### src/rtl/bin2bcd_seq.sv
// bin2bcd_seq: sequential binary-to-BCD converter (shift-and-add-3).
//
// A conversion takes one bit per cycle. It starts when start is seen high
// in IDLE, and its result is published one cycle after the last shift.
//
// Ports:
//   CLOCK_50  in   single clock, rising edge
//   RESET_N   in   asynchronous active-low reset
//   start     in   conversion request, sampled only in IDLE
//   bin       in   WIDTH-bit unsigned operand, captured on an accepted start
//   busy      out  high while shifting
//   done      out  one-cycle pulse when bcd/overflow are updated
//   bcd       out  4*DIGITS-bit packed BCD result, digit 0 in [3:0]
//   overflow  out  result did not fit in DIGITS digits (bcd is value mod 10^DIGITS)
//
// state | meaning
// IDLE  | waiting for start; outputs hold the last result
// SHIFT | one add-3 / shift step per cycle, WIDTH cycles in total
// DONE  | publish scratch to bcd/overflow, pulse done
module bin2bcd_seq #(
  parameter int WIDTH  = 10,
  parameter int DIGITS = 4
) (
  input  logic                  CLOCK_50,
  input  logic                  RESET_N,
  input  logic                  start,
  input  logic [WIDTH-1:0]      bin,
  output logic                  busy,
  output logic                  done,
  output logic [4*DIGITS-1:0]   bcd,
  output logic                  overflow
);

  localparam int BW = 4 * DIGITS;
  localparam int CW = $clog2(WIDTH + 1);

  typedef enum logic [1:0] {
    IDLE  = 2'd0,
    SHIFT = 2'd1,
    DONE  = 2'd2
  } state_t;

  state_t            state;
  logic [WIDTH-1:0]  sreg;
  logic [BW-1:0]     scratch;
  logic              ovf_s;
  logic [CW-1:0]     cnt;
  logic [BW-1:0]     adj;

  // Digits >= 5 get +3 before the shift so that doubling carries into the
  // next digit exactly like decimal.
  always_comb begin
    adj = scratch;
    for (int i = 0; i < DIGITS; i++) begin
      if (scratch[4*i +: 4] >= 4'd5) begin
        adj[4*i +: 4] = scratch[4*i +: 4] + 4'd3;
      end
    end
  end

  always_ff @(posedge CLOCK_50 or negedge RESET_N) begin
    if (!RESET_N) begin
      state    <= IDLE;
      sreg     <= '0;
      scratch  <= '0;
      ovf_s    <= 1'b0;
      cnt      <= '0;
      busy     <= 1'b0;
      done     <= 1'b0;
      bcd      <= '0;
      overflow <= 1'b0;
    end else begin
      case (state)
        IDLE: begin
          done <= 1'b0;
          if (start) begin
            sreg    <= bin;
            scratch <= '0;
            ovf_s   <= 1'b0;
            cnt     <= CW'(WIDTH);
            busy    <= 1'b1;
            state   <= SHIFT;
          end
        end
        SHIFT: begin
          scratch <= {adj[BW-2:0], sreg[WIDTH-1]};
          sreg    <= {sreg[WIDTH-2:0], 1'b0};
          // A bit leaving the top digit means the value exceeds DIGITS digits.
          if (adj[BW-1]) begin
            ovf_s <= 1'b1;
          end
          cnt <= cnt - CW'(1);
          if (cnt == CW'(1)) begin
            busy  <= 1'b0;
            state <= DONE;
          end
        end
        DONE: begin
          bcd      <= scratch;
          overflow <= ovf_s;
          done     <= 1'b1;
          state    <= IDLE;
        end
        default: begin
          state <= IDLE;
        end
      endcase
    end
  end

endmodule

### config.mk
export PLATFORM = asap7
export DESIGN_NAME = bin2bcd_seq
export DESIGN_NICKNAME = d
export VERILOG_FILES = /design/src/rtl/bin2bcd_seq.sv
export SDC_FILE = /design/constraint.sdc
export NUM_CORES = 1
export LEC_CHECK = 0
export ABC_AREA = 1
export BUFFER_PORTS_ARGS = -buffer_cell BUFx2_ASAP7_75t_R
export CORE_UTILIZATION = 30
export CORNER = BC
export CTS_CLUSTER_DIAMETER = 30
export DETAILED_ROUTE_END_ITERATION = 7
export MAX_ROUTING_LAYER = M5
export RECOVER_POWER = 100
export SKIP_LAST_GASP = 1
export SLEW_MARGIN = 20
export SYNTH_ARGS = -nofsm -noshare
export SYNTH_HDL_FRONTEND = slang
export SYNTH_SLANG_ARGS = --single-unit
### constraint.sdc
# times in ps, capacitances in fF
create_clock -name CLOCK_50 -period 190 [get_ports CLOCK_50]
set_clock_uncertainty 10 [all_clocks]
set_input_delay 57 -clock CLOCK_50 [delete_from_list [all_inputs] [get_ports CLOCK_50]]
set_output_delay 57 -clock CLOCK_50 [all_outputs]
set_load 2 [all_outputs]
# --- Yosys cells after proc, flatten, opt, wreduce, memory -nomap -nowiden ---
# Index checks and enable logic that the tools add are counted.
# Widths: inputs -> output; s select.
totals:
  regBits: 52
  inputBits: 13
  output_inout_bits: 19
  word_cells: 51
op_classes:
  n_addsub: 5
  n_lt_le_gt_ge: 4
  n_eq_ne: 6
  n_mux: 20
  n_reduce_logical: 7
ops:
  columns: ["cell", "n"]
  rows:
  - ["$pmux 16 s2", 1]
  - ["$mux 4", 5]
  - ["$pmux 10 s2", 1]
  - ["$add 4x2->4 const B", 4]
  - ["$ge 4x3->1 const B", 4]
  - ["$mux 16", 1]
  - ["$mux 10", 1]
  - ["$pmux 4 s2", 1]
  - ["$ne 2x2->1 const B", 3]
  - ["$pmux 1 s2", 3]
  - ["$reduce_and 3->1", 2]
  - ["$eq 4x1->1 const B", 1]
  - ["$mux 1", 4]
  - ["$mux 2", 2]
  - ["$pmux 2 s2", 1]
  - ["$reduce_and 2->1", 2]
  - ["$reduce_bool 2->1", 2]
  - ["$sub 4x1->4 const B", 1]
  - ["$eq 2x1->1 const B", 1]
  - ["$eq 2x2->1 const B", 1]
  - ["$logic_not 2->1", 1]

# --- Logic depth before layout (Yosys ltp) ---
# Gate-level depths: netlist of run 1.
depth:
  ltp_word: 4
  ltp_mapped: 6
  ltp_nobuf: 5

# --- Least setup slack after synthesis of run 1 ---
# Ideal clock, no wire load.
synth_timing:
  path_kind: "register to register"
  startpoint: "register state[1]"
  endpoint: "register cnt[1]"
  arrival_time_ps: 136.7
  t_required_ps: 165.1
  setup_slack_ps: 28.4
  path_stages_with_launch: 5
  n_path_buf: 1
  cell_sequence: "DFFASRHQNx1 -> OAI21x1 -> BUFx3 -> AO21x1 -> NAND2x1"
synth_between:
  elab_chain_len: 3
  word_cells_on_any_way: 6
  cone_classes: "2 x eq/ne; 1 x mux; 3 x reduce/logical"
synth_rtl:
  columns: ["element", "line_no", "source"]
  rows:
  - ["start: declaration", "43", "state_t state;"]
  - ["start signal: assignment", "63", "state <= IDLE;"]
  - ["start signal: assignment", "82", "state <= SHIFT;"]
  - ["start signal: assignment", "95", "state <= DONE;"]
  - ["$eq 2x1->1 or $logic_not 2->1 (tied branches)", "73", "case (state)"]
  - ["$reduce_bool 2->1 (no source line) or $ne 2x2->1 (tied branches)", null, null]
  - ["$reduce_and 2->1 (no source line)", null, null]
  - ["end signal: assignment", "80", "cnt <= CW'(WIDTH);"]
  - ["end signal: assignment", "92", "cnt <= cnt - CW'(1);"]
  - ["end: declaration", "47", "logic [CW-1:0] cnt;"]
# Parallel ways exist; a longest one is shown, timed or not.
# A chain may end at the register's enable or synchronous reset.

# --- Final worst setup path of run 1 ---
layout_timing:
  startpoint: "register bcd[2]"
  endpoint: "output port bcd[2]"
layout_rtl:
  columns: ["element", "line_no", "source"]
  rows:
  - ["start: declaration", "30", "output logic [4*DIGITS-1:0] bcd,"]
  - ["start signal: assignment", "99", "bcd <= scratch;"]
# No word-level cell between the ends.

==> results of run 1 <==
## flip-flops by register name, indices dropped and copies added, names as in the netlist
| name | cells |
|---|---|
| state | 2 |
| done | 1 |
| sreg | 10 |
| cnt | 4 |
| scratch | 16 |
| overflow | 1 |
| busy | 1 |
| bcd | 16 |
| ovf_s | 1 |
## through the flow
stage               instance area, um^2  hold slack (ps)  worst slack [ps]  std cells  power [W]
finish                             48.3             5.96              6.44        451    0.00223
global route                       48.3             4.24             0.501        451    0.00233
floorplan                          42.8             26.9              28.4        331    0.00182
detailed placement                 47.5             28.0              21.0        443    0.00200
CTS                                48.5             7.39              4.33        451    0.00226
global placement                   47.5             28.4              22.1        443    0.00198
## Yosys cell counts (all sizes together)
master	count
AO22	6
BUF	15
AND2	10
TIEHI	1
OAI21	11
NOR2	26
XOR2	11
AND3	2
AO21	25
OAI22	6
OA21	11
AOI21	19
NAND2	33
NOR3	5
OR2	2
INV	45
DFFASRHQN	52
## power groups by stage
stage | sequential [W] | clock, W | combinational (W)
2_1_floorplan | 0.000775 | 0 | 0.00104
3_3_place_gp | 0.000806 | 0 | 0.00118
3_5_place_dp | 0.000807 | 0 | 0.00119
4_1_cts | 0.000795 | 0.000270 | 0.00119
5_1_grt | 0.000804 | 0.000282 | 0.00124
6_report | 0.000791 | 0.000264 | 0.00118
## logic make-up after synthesis
| family | Yosys count | synth area share |
|---|---|---|
| AO/OA/AOI/OAI | 78 | 0.209 |
| XOR/XNOR | 11 | 0.0435 |
| buffers and inverters | 60 | 0.0813 |
| flip-flops | 52 | 0.486 |
| other | 1 | 0.00108 |
| AND/OR/NAND/NOR | 78 | 0.179 |
## worst min-delay path by stage
stage,endpoint,cells after the start
2_1_floorplan,scratch[0]$_DFFE_PN0P_,1
3_3_place_gp,scratch[0]$_DFFE_PN0P_,1
3_5_place_dp,scratch[0]$_DFFE_PN0P_,1
4_1_cts,bcd[15]$_DFFE_PN0P_,1
5_1_grt,bcd[12]$_DFFE_PN0P_,1
6_report,bcd[15]$_DFFE_PN0P_,1
## area by class of cell
cell class,instances,share of cell area
sequential,52,0.408
clock inverter,1,0.00211
multi-input combinational,167,0.362
tie,52,0.0471
timing repair buffer,43,0.0700
inverter,45,0.0411
clock buffer,7,0.0190
tap,84,0.0507
## routing by layer
metal / global-route usage / vias to the layer above
M7: - / -
M6: - / 0
M5: 0.0119 / 0
M4: 0.0186 / 14
M3: 0.0888 / 85
M2: 0.119 / 1391
M1: - / 995
==> results.py, run 1 <==
metrics = {
    "detailed_routing": {
        "wirelength_um": 686,
        "routed-wl-m4_um": 46,
        "wl_per_cell_um": 1.52,
        "highest_layer": "M5",
        "final_antenna_net_count": 0,
        "vias": 2485,
        "drtIter0Drc": 72,
        "drc": 0,
        "vias_per_cell": 5.51,
        "wl_m2_um": 312,
        "first_pass_iters": 2,
        "dr_wl_m3_um": 313,
    },
    "cells_and_area": {
        "syn_to_final_growth_pct": 19.2,
        "diodes": 0,
        "multiInputGateArea_um2": 17.5,
        "drive_gt1_frac": 0.237,
        "final_cell_mix": "52 x DFFASRHQNx1, 52 x TIEHIx1, 44 x INVx1, 34 x BUFx2, 32 x NAND2x1",
        "fillers": 644,
        "ff_latch_area_um2": 19.7,
        "fin_util": 0.369,
        "layout.nets": 379,
    },
    "critical_path": {
        "path_max_fanout": 2,
        "worst-path-buf-inv": 2,
        "path_cells": "INVx1 > BUFx2",
        "reg2reg_depth": 5,
        "arrival_ps": 117,
        "r2r_end": "sreg[1]$_DFFE_PN0P_",
        "reg2reg_from": "state[0]$_DFFE_PN0P_",
        "cp_num_cells": 2,
        "criticalPathCategory": "register to primary output",
        "endpoint_kind": "primary output",
        "cp_slowest_cell": "DFFASRHQNx1",
        "crit_required_ps": 123,
        "r2r_slack_ps": 9,
        "cp-startpoint": "bcd[2]$_DFFE_PN0P_",
        "start_kind": "register",
        "crit_end": "bcd[2]",
        "cp_slowest_stage_delay_ps": 48,
        "critPathTopFamily": "flip-flops",
    },
    "placement": {
        "gp_congestion": 0.534,
        "dp_hpwl_um": 497,
        "port_buffers": 31,
    },
    "timing": {
        "finalCritPeriodShare": 0.966,
        "max_slew_margin": 0.746,
        "fin_crit_ps": 184,
        "max_freq_mhz": 5450,
        "worst_pin_slew_ps": 81.4,
        "setup_viol": 0,
        "final-max-slew-violation-count": 0,
        "tns_ps": 0,
        "hold_viol": 0,
        "rsz0062_at_grt": "no",
    },
    "floorplanning": {
        "initial_utilization": 0.309,
        "die_y_um": 13.6,
        "dieArea_um2": 186,
        "die_x_um": 13.6,
        "coreArea_um2": 131,
        "ios": 32,
        "rows": 42,
    },
    "cts": {
        "cts_setup_buffers": 0,
        "postCtsHoldBufs": 0,
        "clkSlewWorstSetupHoldPaths_ps": 22,
        "htreeDepth": 2,
        "cts_resized": 0,
        "cts_tree": "built",
        "cts.sinks": 52,
        "clk_latency_ps": 44,
        "cts_buffers": 5,
        "clock_path_buffers": 2,
        "cts_root_buf": "BUFx4",
    },
    "logic_synthesis": {
        "netlist_instances": 280,
        "synthTopCellsByArea": "DFFASRHQNx1 49%, NAND2x1 6.9%, NOR2x1 5.6%",
        "yosysTopAreaCellShare": 0.486,
        "syn_avg_cell_area_um2": 0.145,
        "yosys.area.top_type": "DFFASRHQNx1",
        "synth_cell_type_count": 24,
        "yosysSeqAreaShare": 0.486,
        "synth_area_um2": 40.5,
        "synth-seq-cells": 52,
        "yosys_warnings": 1,
    },
    "global_route": {
        "grt_start_max_net_pins": 32,
        "gr-total-overflow": 0,
        "grt_pass1_vias": 2375,
        "grt_pass1_wl_um": 1140,
        "grt_usage": 0.0631,
    },
    "power_and_ir_drop": {
        "p_comb_frac": 0.527,
        "p_per_area_mw_per_mm2": 46200,
        "vdd_drop_max_mv": 8.38,
        "leakagePower_nw": 21.8,
        "power_frac_seq": 0.354,
        "switching_power_w": 0.000907,
        "p_sw_frac": 0.406,
        "cellInternalPower_w": 0.00133,
        "clkPwrFrac": 0.118,
    },
    "outcome": {
        "status": "finished clean",
    },
    "job": {
        "drv_cap": 0,
    },
    "hold_path": {
        "hold_class": "input pin to async pin",
    },
}
Note: power is estimated with default switching activity, not from simulation.
==> inputs of run 2 (changes only) <==
Clock period 190 ps to 240 ps, I/O delays scaled along.
==> results.py, run 2 (synthesized netlist as in run 1, its figures left out) <==
metrics = {
    "outcome": {
        "status": "finished clean",
    },
    "power_and_ir_drop": {
        "p_per_area_mw_per_mm2": 36200,
        "vdd_drop_max_mv": 6.89,
        "clkPwrFrac": 0.108,
        "leakagePower_nw": 21.0,
        "total_power_w": 0.00172,
        "p_comb_frac": 0.514,
        "p_sw_frac": 0.416,
        "cellInternalPower_w": 0.00101,
        "power_frac_seq": 0.378,
        "switching_power_w": 0.000717,
    },
    "cts": {
        "cts_buffers": 5,
        "cts_resized": 0,
        "cts_root_buf": "BUFx4",
        "cts.sinks": 52,
        "postCtsHoldBufs": 0,
        "cts_setup_buffers": 0,
        "htreeDepth": 2,
        "cts_tree": "built",
        "clk_latency_ps": 44,
        "clkSlewWorstSetupHoldPaths_ps": 22,
        "clock_path_buffers": 2,
    },
    "floorplanning": {
        "die_x_um": 13.6,
        "dieArea_um2": 186,
        "die_y_um": 13.6,
        "coreArea_um2": 131,
        "initial_utilization": 0.309,
        "ios": 32,
        "rows": 42,
    },
    "hold_path": {
        "hold_class": "input pin to register",
    },
    "placement": {
        "placedCellCount": 436,
        "gp_congestion": 0.533,
        "port_buffers": 31,
        "dp_hpwl_um": 469,
    },
    "cells_and_area": {
        "fin_cells": 444,
        "drive_gt1_frac": 0.222,
        "fillers": 647,
        "diodes": 0,
        "layout.nets": 372,
        "syn_to_final_growth_pct": 17.2,
        "largest_registers": "bcd x16, scratch x16, sreg x10",
        "final_cell_mix": "52 x DFFASRHQNx1, 52 x TIEHIx1, 44 x INVx1, 33 x BUFx2, 32 x NAND2x1",
    },
    "detailed_routing": {
        "wl_per_cell_um": 1.49,
        "drtIter0Drc": 48,
        "vias": 2510,
        "dr_wl_m3_um": 295,
        "routed-wl-m4_um": 44,
        "wirelength_um": 660,
        "drc": 0,
        "wl_m2_um": 308,
        "first_pass_iters": 2,
        "final_antenna_net_count": 0,
        "vias_per_cell": 5.65,
    },
    "critical_path": {
        "endpoint_kind": "register",
        "cpMostUsedCell": "INVx1",
        "path_cells": "INVx1 > NAND2x2 > INVx1 > AO21x1 > OA21x2",
        "start_kind": "register",
        "crit_required_ps": 264,
        "path_max_fanout": 15,
        "cp_slowest_cell": "INVx1",
        "arrival_ps": 234,
        "worst-path-buf-inv": 2,
        "criticalPathCategory": "register to register",
        "cp_slowest_stage_delay_ps": 49,
        "critPathTopFamily": "buffers and inverters",
    },
    "timing": {
        "setup_viol": 0,
        "final-max-slew-violation-count": 0,
        "tns_ps": 0,
        "rsz0062_at_grt": "no",
        "finalCritPeriodShare": 0.874,
        "max_freq_mhz": 4770,
        "fin_crit_ps": 210,
        "worst_pin_slew_ps": 174,
        "hold_viol": 0,
        "max_slew_margin": 0.457,
    },
    "global_route": {
        "grt_usage": 0.0601,
        "grt_start_max_net_pins": 53,
        "grt_pass1_wl_um": 1110,
        "grt_pass1_vias": 2316,
        "gr-total-overflow": 0,
    },
    "job": {
        "drv_cap": 0,
    },
}
==> run 2: cell types whose count changed in the layout (fill, tap and decap cells not counted) <==
| cell | change |
|---|---|
| INVx2 | -1 |
| BUFx6f | -1 |
| INVx4 | +3 |
| BUFx12 | -1 |
| INVx5 | -1 |
| BUFx3 | -5 |
| BUFx2 | -1 |
==> run 2: metrics by stage <==
| step | hold slack (ps) | area (um^2) | setup WS, ps | util |
|---|---|---|---|---|
| floorplan | 26.9 | 42.8 | 67.4 | - |
| global placement | 28.3 | 46.8 | 44.1 | 0.357 |
| detailed placement | 28.3 | 46.8 | 42.2 | 0.357 |
| CTS | 26.3 | 47.6 | 39.5 | 0.364 |
| global route | 25.9 | 47.5 | 19.6 | 0.363 |
| finish | 27.1 | 47.5 | 30.2 | 0.363 |
==> run 2: per-layer routing <==
layer,part of all wire,vias up,global-route usage
M7,0,-,-
M6,0,0,-
M5,0.018,0,0.00937
M4,0.067,11,0.0162
M3,0.45,91,0.0810
M2,0.47,1427,0.120
M1,-,981,-
==> run 2: power groups by stage <==
stage,Clock [W],Combinational (W),Sequential (W)
floorplan,0,0.000825,0.000614
global placement,0,0.000884,0.000661
detailed placement,0,0.000891,0.000664
CTS,0.000190,0.000894,0.000654
global route,0.000197,0.000936,0.000665
finish,0.000185,0.000886,0.000651
==> run 2: final timing paths <==
path	end	cells past startpoint	slack (ps)	startpoint
max	sreg[1]$_DFFE_PN0P_	5	30	state[0]$_DFFE_PN0P_
min in group asynchronous	overflow$_DFFE_PN0P_	2	61	RESET_N
max in group asynchronous	sreg[7]$_DFFE_PN0P_	2	126	RESET_N
min reg2reg	scratch[0]$_DFFE_PN0P_	1	29	sreg[9]$_DFFE_PN0P_
min	sreg[0]$_DFFE_PN0P_	2	27	bin[0]
max reg2reg	sreg[1]$_DFFE_PN0P_	5	30	state[0]$_DFFE_PN0P_
==> run 2: final cells by class <==
cell class	count	area, um^2	share of cell area
Clock buffer	6	0.685	0.0144
Clock inverter	2	0.175	0.00368
Inverter	45	2.01	0.0423
Multi-Input combinational cell	167	17.5	0.368
Sequential cell	52	19.7	0.415
Tap cell	84	2.45	0.0515
Tie cell	52	2.27	0.0479
Timing Repair Buffer	36	2.73	0.0574
==> run 2: worst register-to-register path, delay by kind of cell, from the launching register on <==
kind	cells	stage delay (ps)
DFF	1	46
AOI/OAI and AO/OA	2	39
buffers and inverters	2	76
and+or+nand+nor	1	29
==> inputs of run 3 (changes only) <==
Settings changed: RECOVER_POWER 100 to 25, SLEW_MARGIN 20 to default.
==> results.py, run 3 (synthesized netlist as in run 1, its figures left out) <==
metrics = {
    "cells_and_area": {
        "final_cell_mix": "52 x DFFASRHQNx1, 52 x TIEHIx1, 42 x INVx1, 32 x NAND2x1, 32 x BUFx2",
        "largest_registers": "bcd x16, scratch x16, sreg x10",
        "syn_to_final_growth_pct": 17.4,
        "fin_util": 0.363,
        "diodes": 0,
        "drive_gt1_frac": 0.228,
        "fillers": 645,
        "ff_latch_area_um2": 19.7,
        "layout.nets": 372,
        "multiInputGateArea_um2": 17.5,
        "fin_cells": 444,
    },
    "placement": {
        "placedCellCount": 436,
        "port_buffers": 31,
        "gp_congestion": 0.533,
        "dp_hpwl_um": 469,
    },
    "global_route": {
        "grt_pass1_vias": 2316,
        "grt_usage": 0.0601,
        "grt_pass1_wl_um": 1110,
        "gr-total-overflow": 0,
        "grt_start_max_net_pins": 53,
    },
    "floorplanning": {
        "rows": 42,
        "coreArea_um2": 131,
        "initial_utilization": 0.309,
        "ios": 32,
        "die_y_um": 13.6,
        "dieArea_um2": 186,
        "die_x_um": 13.6,
    },
    "cts": {
        "postCtsHoldBufs": 0,
        "clkSlewWorstSetupHoldPaths_ps": 24,
        "cts_buffers": 5,
        "cts_setup_buffers": 0,
        "clock_path_buffers": 2,
        "cts_root_buf": "BUFx4",
        "clk_latency_ps": 44,
        "cts_tree": "built",
        "cts_resized": 0,
        "cts.sinks": 52,
        "htreeDepth": 2,
    },
    "critical_path": {
        "endpoint_kind": "primary output",
        "reg2reg_depth": 6,
        "cp_num_cells": 2,
        "criticalPathCategory": "register to primary output",
        "cp_slowest_cell": "DFFASRHQNx1",
        "critPathTopFamily": "flip-flops",
        "arrival_ps": 118,
        "cp_slowest_stage_delay_ps": 49,
        "path_max_fanout": 2,
        "crit_required_ps": 158,
        "worst-path-buf-inv": 2,
        "start_kind": "register",
        "path_cells": "INVx1 > BUFx2",
    },
    "power_and_ir_drop": {
        "vdd_drop_max_mv": 6.92,
        "power_frac_seq": 0.378,
        "p_per_area_mw_per_mm2": 36300,
        "p_sw_frac": 0.417,
        "leakagePower_nw": 21.1,
        "total_power_w": 0.00173,
        "switching_power_w": 0.000719,
        "cellInternalPower_w": 0.00101,
        "clkPwrFrac": 0.107,
        "p_comb_frac": 0.514,
    },
    "detailed_routing": {
        "dr_wl_m3_um": 294,
        "wl_per_cell_um": 1.49,
        "wirelength_um": 660,
        "routed-wl-m4_um": 44,
        "final_antenna_net_count": 0,
        "wl_m2_um": 308,
        "first_pass_iters": 2,
        "vias_per_cell": 5.65,
        "drc": 0,
        "vias": 2508,
        "drtIter0Drc": 48,
    },
    "outcome": {
        "status": "finished clean",
    },
    "timing": {
        "max_freq_mhz": 5000,
        "hold_viol": 0,
        "worst_pin_slew_ps": 174,
        "whs_ps": 27.1,
        "rsz0062_at_grt": "no",
        "max_slew_margin": 0.457,
        "fin_crit_ps": 200,
        "setup_viol": 0,
        "finalCritPeriodShare": 0.834,
        "tns_ps": 0,
        "final-max-slew-violation-count": 0,
    },
    "hold_path": {
        "worstHoldPathCells": 2,
        "hold_class": "input pin to register",
    },
    "job": {
        "drv_cap": 0,
    },
}
run 3: path summary, 6_finish.rpt:
check / slack (ps) / to / start
max: 40 / bcd[12] / bcd[12]$_DFFE_PN0P_
min: 27 / sreg[0]$_DFFE_PN0P_ / bin[0]
max reg2reg: 47 / bcd[1]$_DFFE_PN0P_ / state[0]$_DFFE_PN0P_
min reg2reg: 29 / scratch[0]$_DFFE_PN0P_ / sreg[9]$_DFFE_PN0P_
max in group asynchronous: 126 / sreg[7]$_DFFE_PN0P_ / RESET_N
min in group asynchronous: 61 / overflow$_DFFE_PN0P_ / RESET_N
run 3: metal layers:
metal  track usage  vias up  part of all wire
M2           0.120     1425              0.47
M5         0.00937        0             0.018
M6               -        0                 0
M1               -      981                 -
M3          0.0810       91              0.45
M4          0.0162       11             0.067
M7               -        -                 0
run 3: worst register-to-register path, stage by stage (launching register included):
cell         delay, ps
DFFASRHQNx1         50
INVx3               14
NOR2x1               9
BUFx3               35
INVx1               39
NOR2x1              11
AO21x1              13
run 3: metrics by stage:
| step | area [um^2] | worst slack [ps] |
|---|---|---|
| after global routing | 47.6 | 36.4 |
| after detailed placement | 46.8 | 42.2 |
| after floorplan | 42.8 | 67.4 |
| after CTS | 47.6 | 39.5 |
| after global placement | 46.8 | 44.1 |
| final | 47.6 | 39.9 |
run 3: final cells by class:
class | instances | share of cell area
Tap cell | 84 | 0.0515
Inverter | 45 | 0.0432
Tie cell | 52 | 0.0478
Multi-Input combinational cell | 167 | 0.367
Clock inverter | 2 | 0.00368
Sequential cell | 52 | 0.414
Clock buffer | 6 | 0.0144
Timing Repair Buffer | 36 | 0.0576
run 3: power by group through the flow:
| stage | Sequential [W] | Clock, W | Combinational, W |
|---|---|---|---|
| after floorplan | 0.000614 | 0 | 0.000825 |
| after global routing | 0.000666 | 0.000197 | 0.000937 |
| final | 0.000653 | 0.000185 | 0.000887 |
| after global placement | 0.000661 | 0 | 0.000884 |
| after CTS | 0.000654 | 0.000190 | 0.000894 |
| after detailed placement | 0.000664 | 0 | 0.000891 |
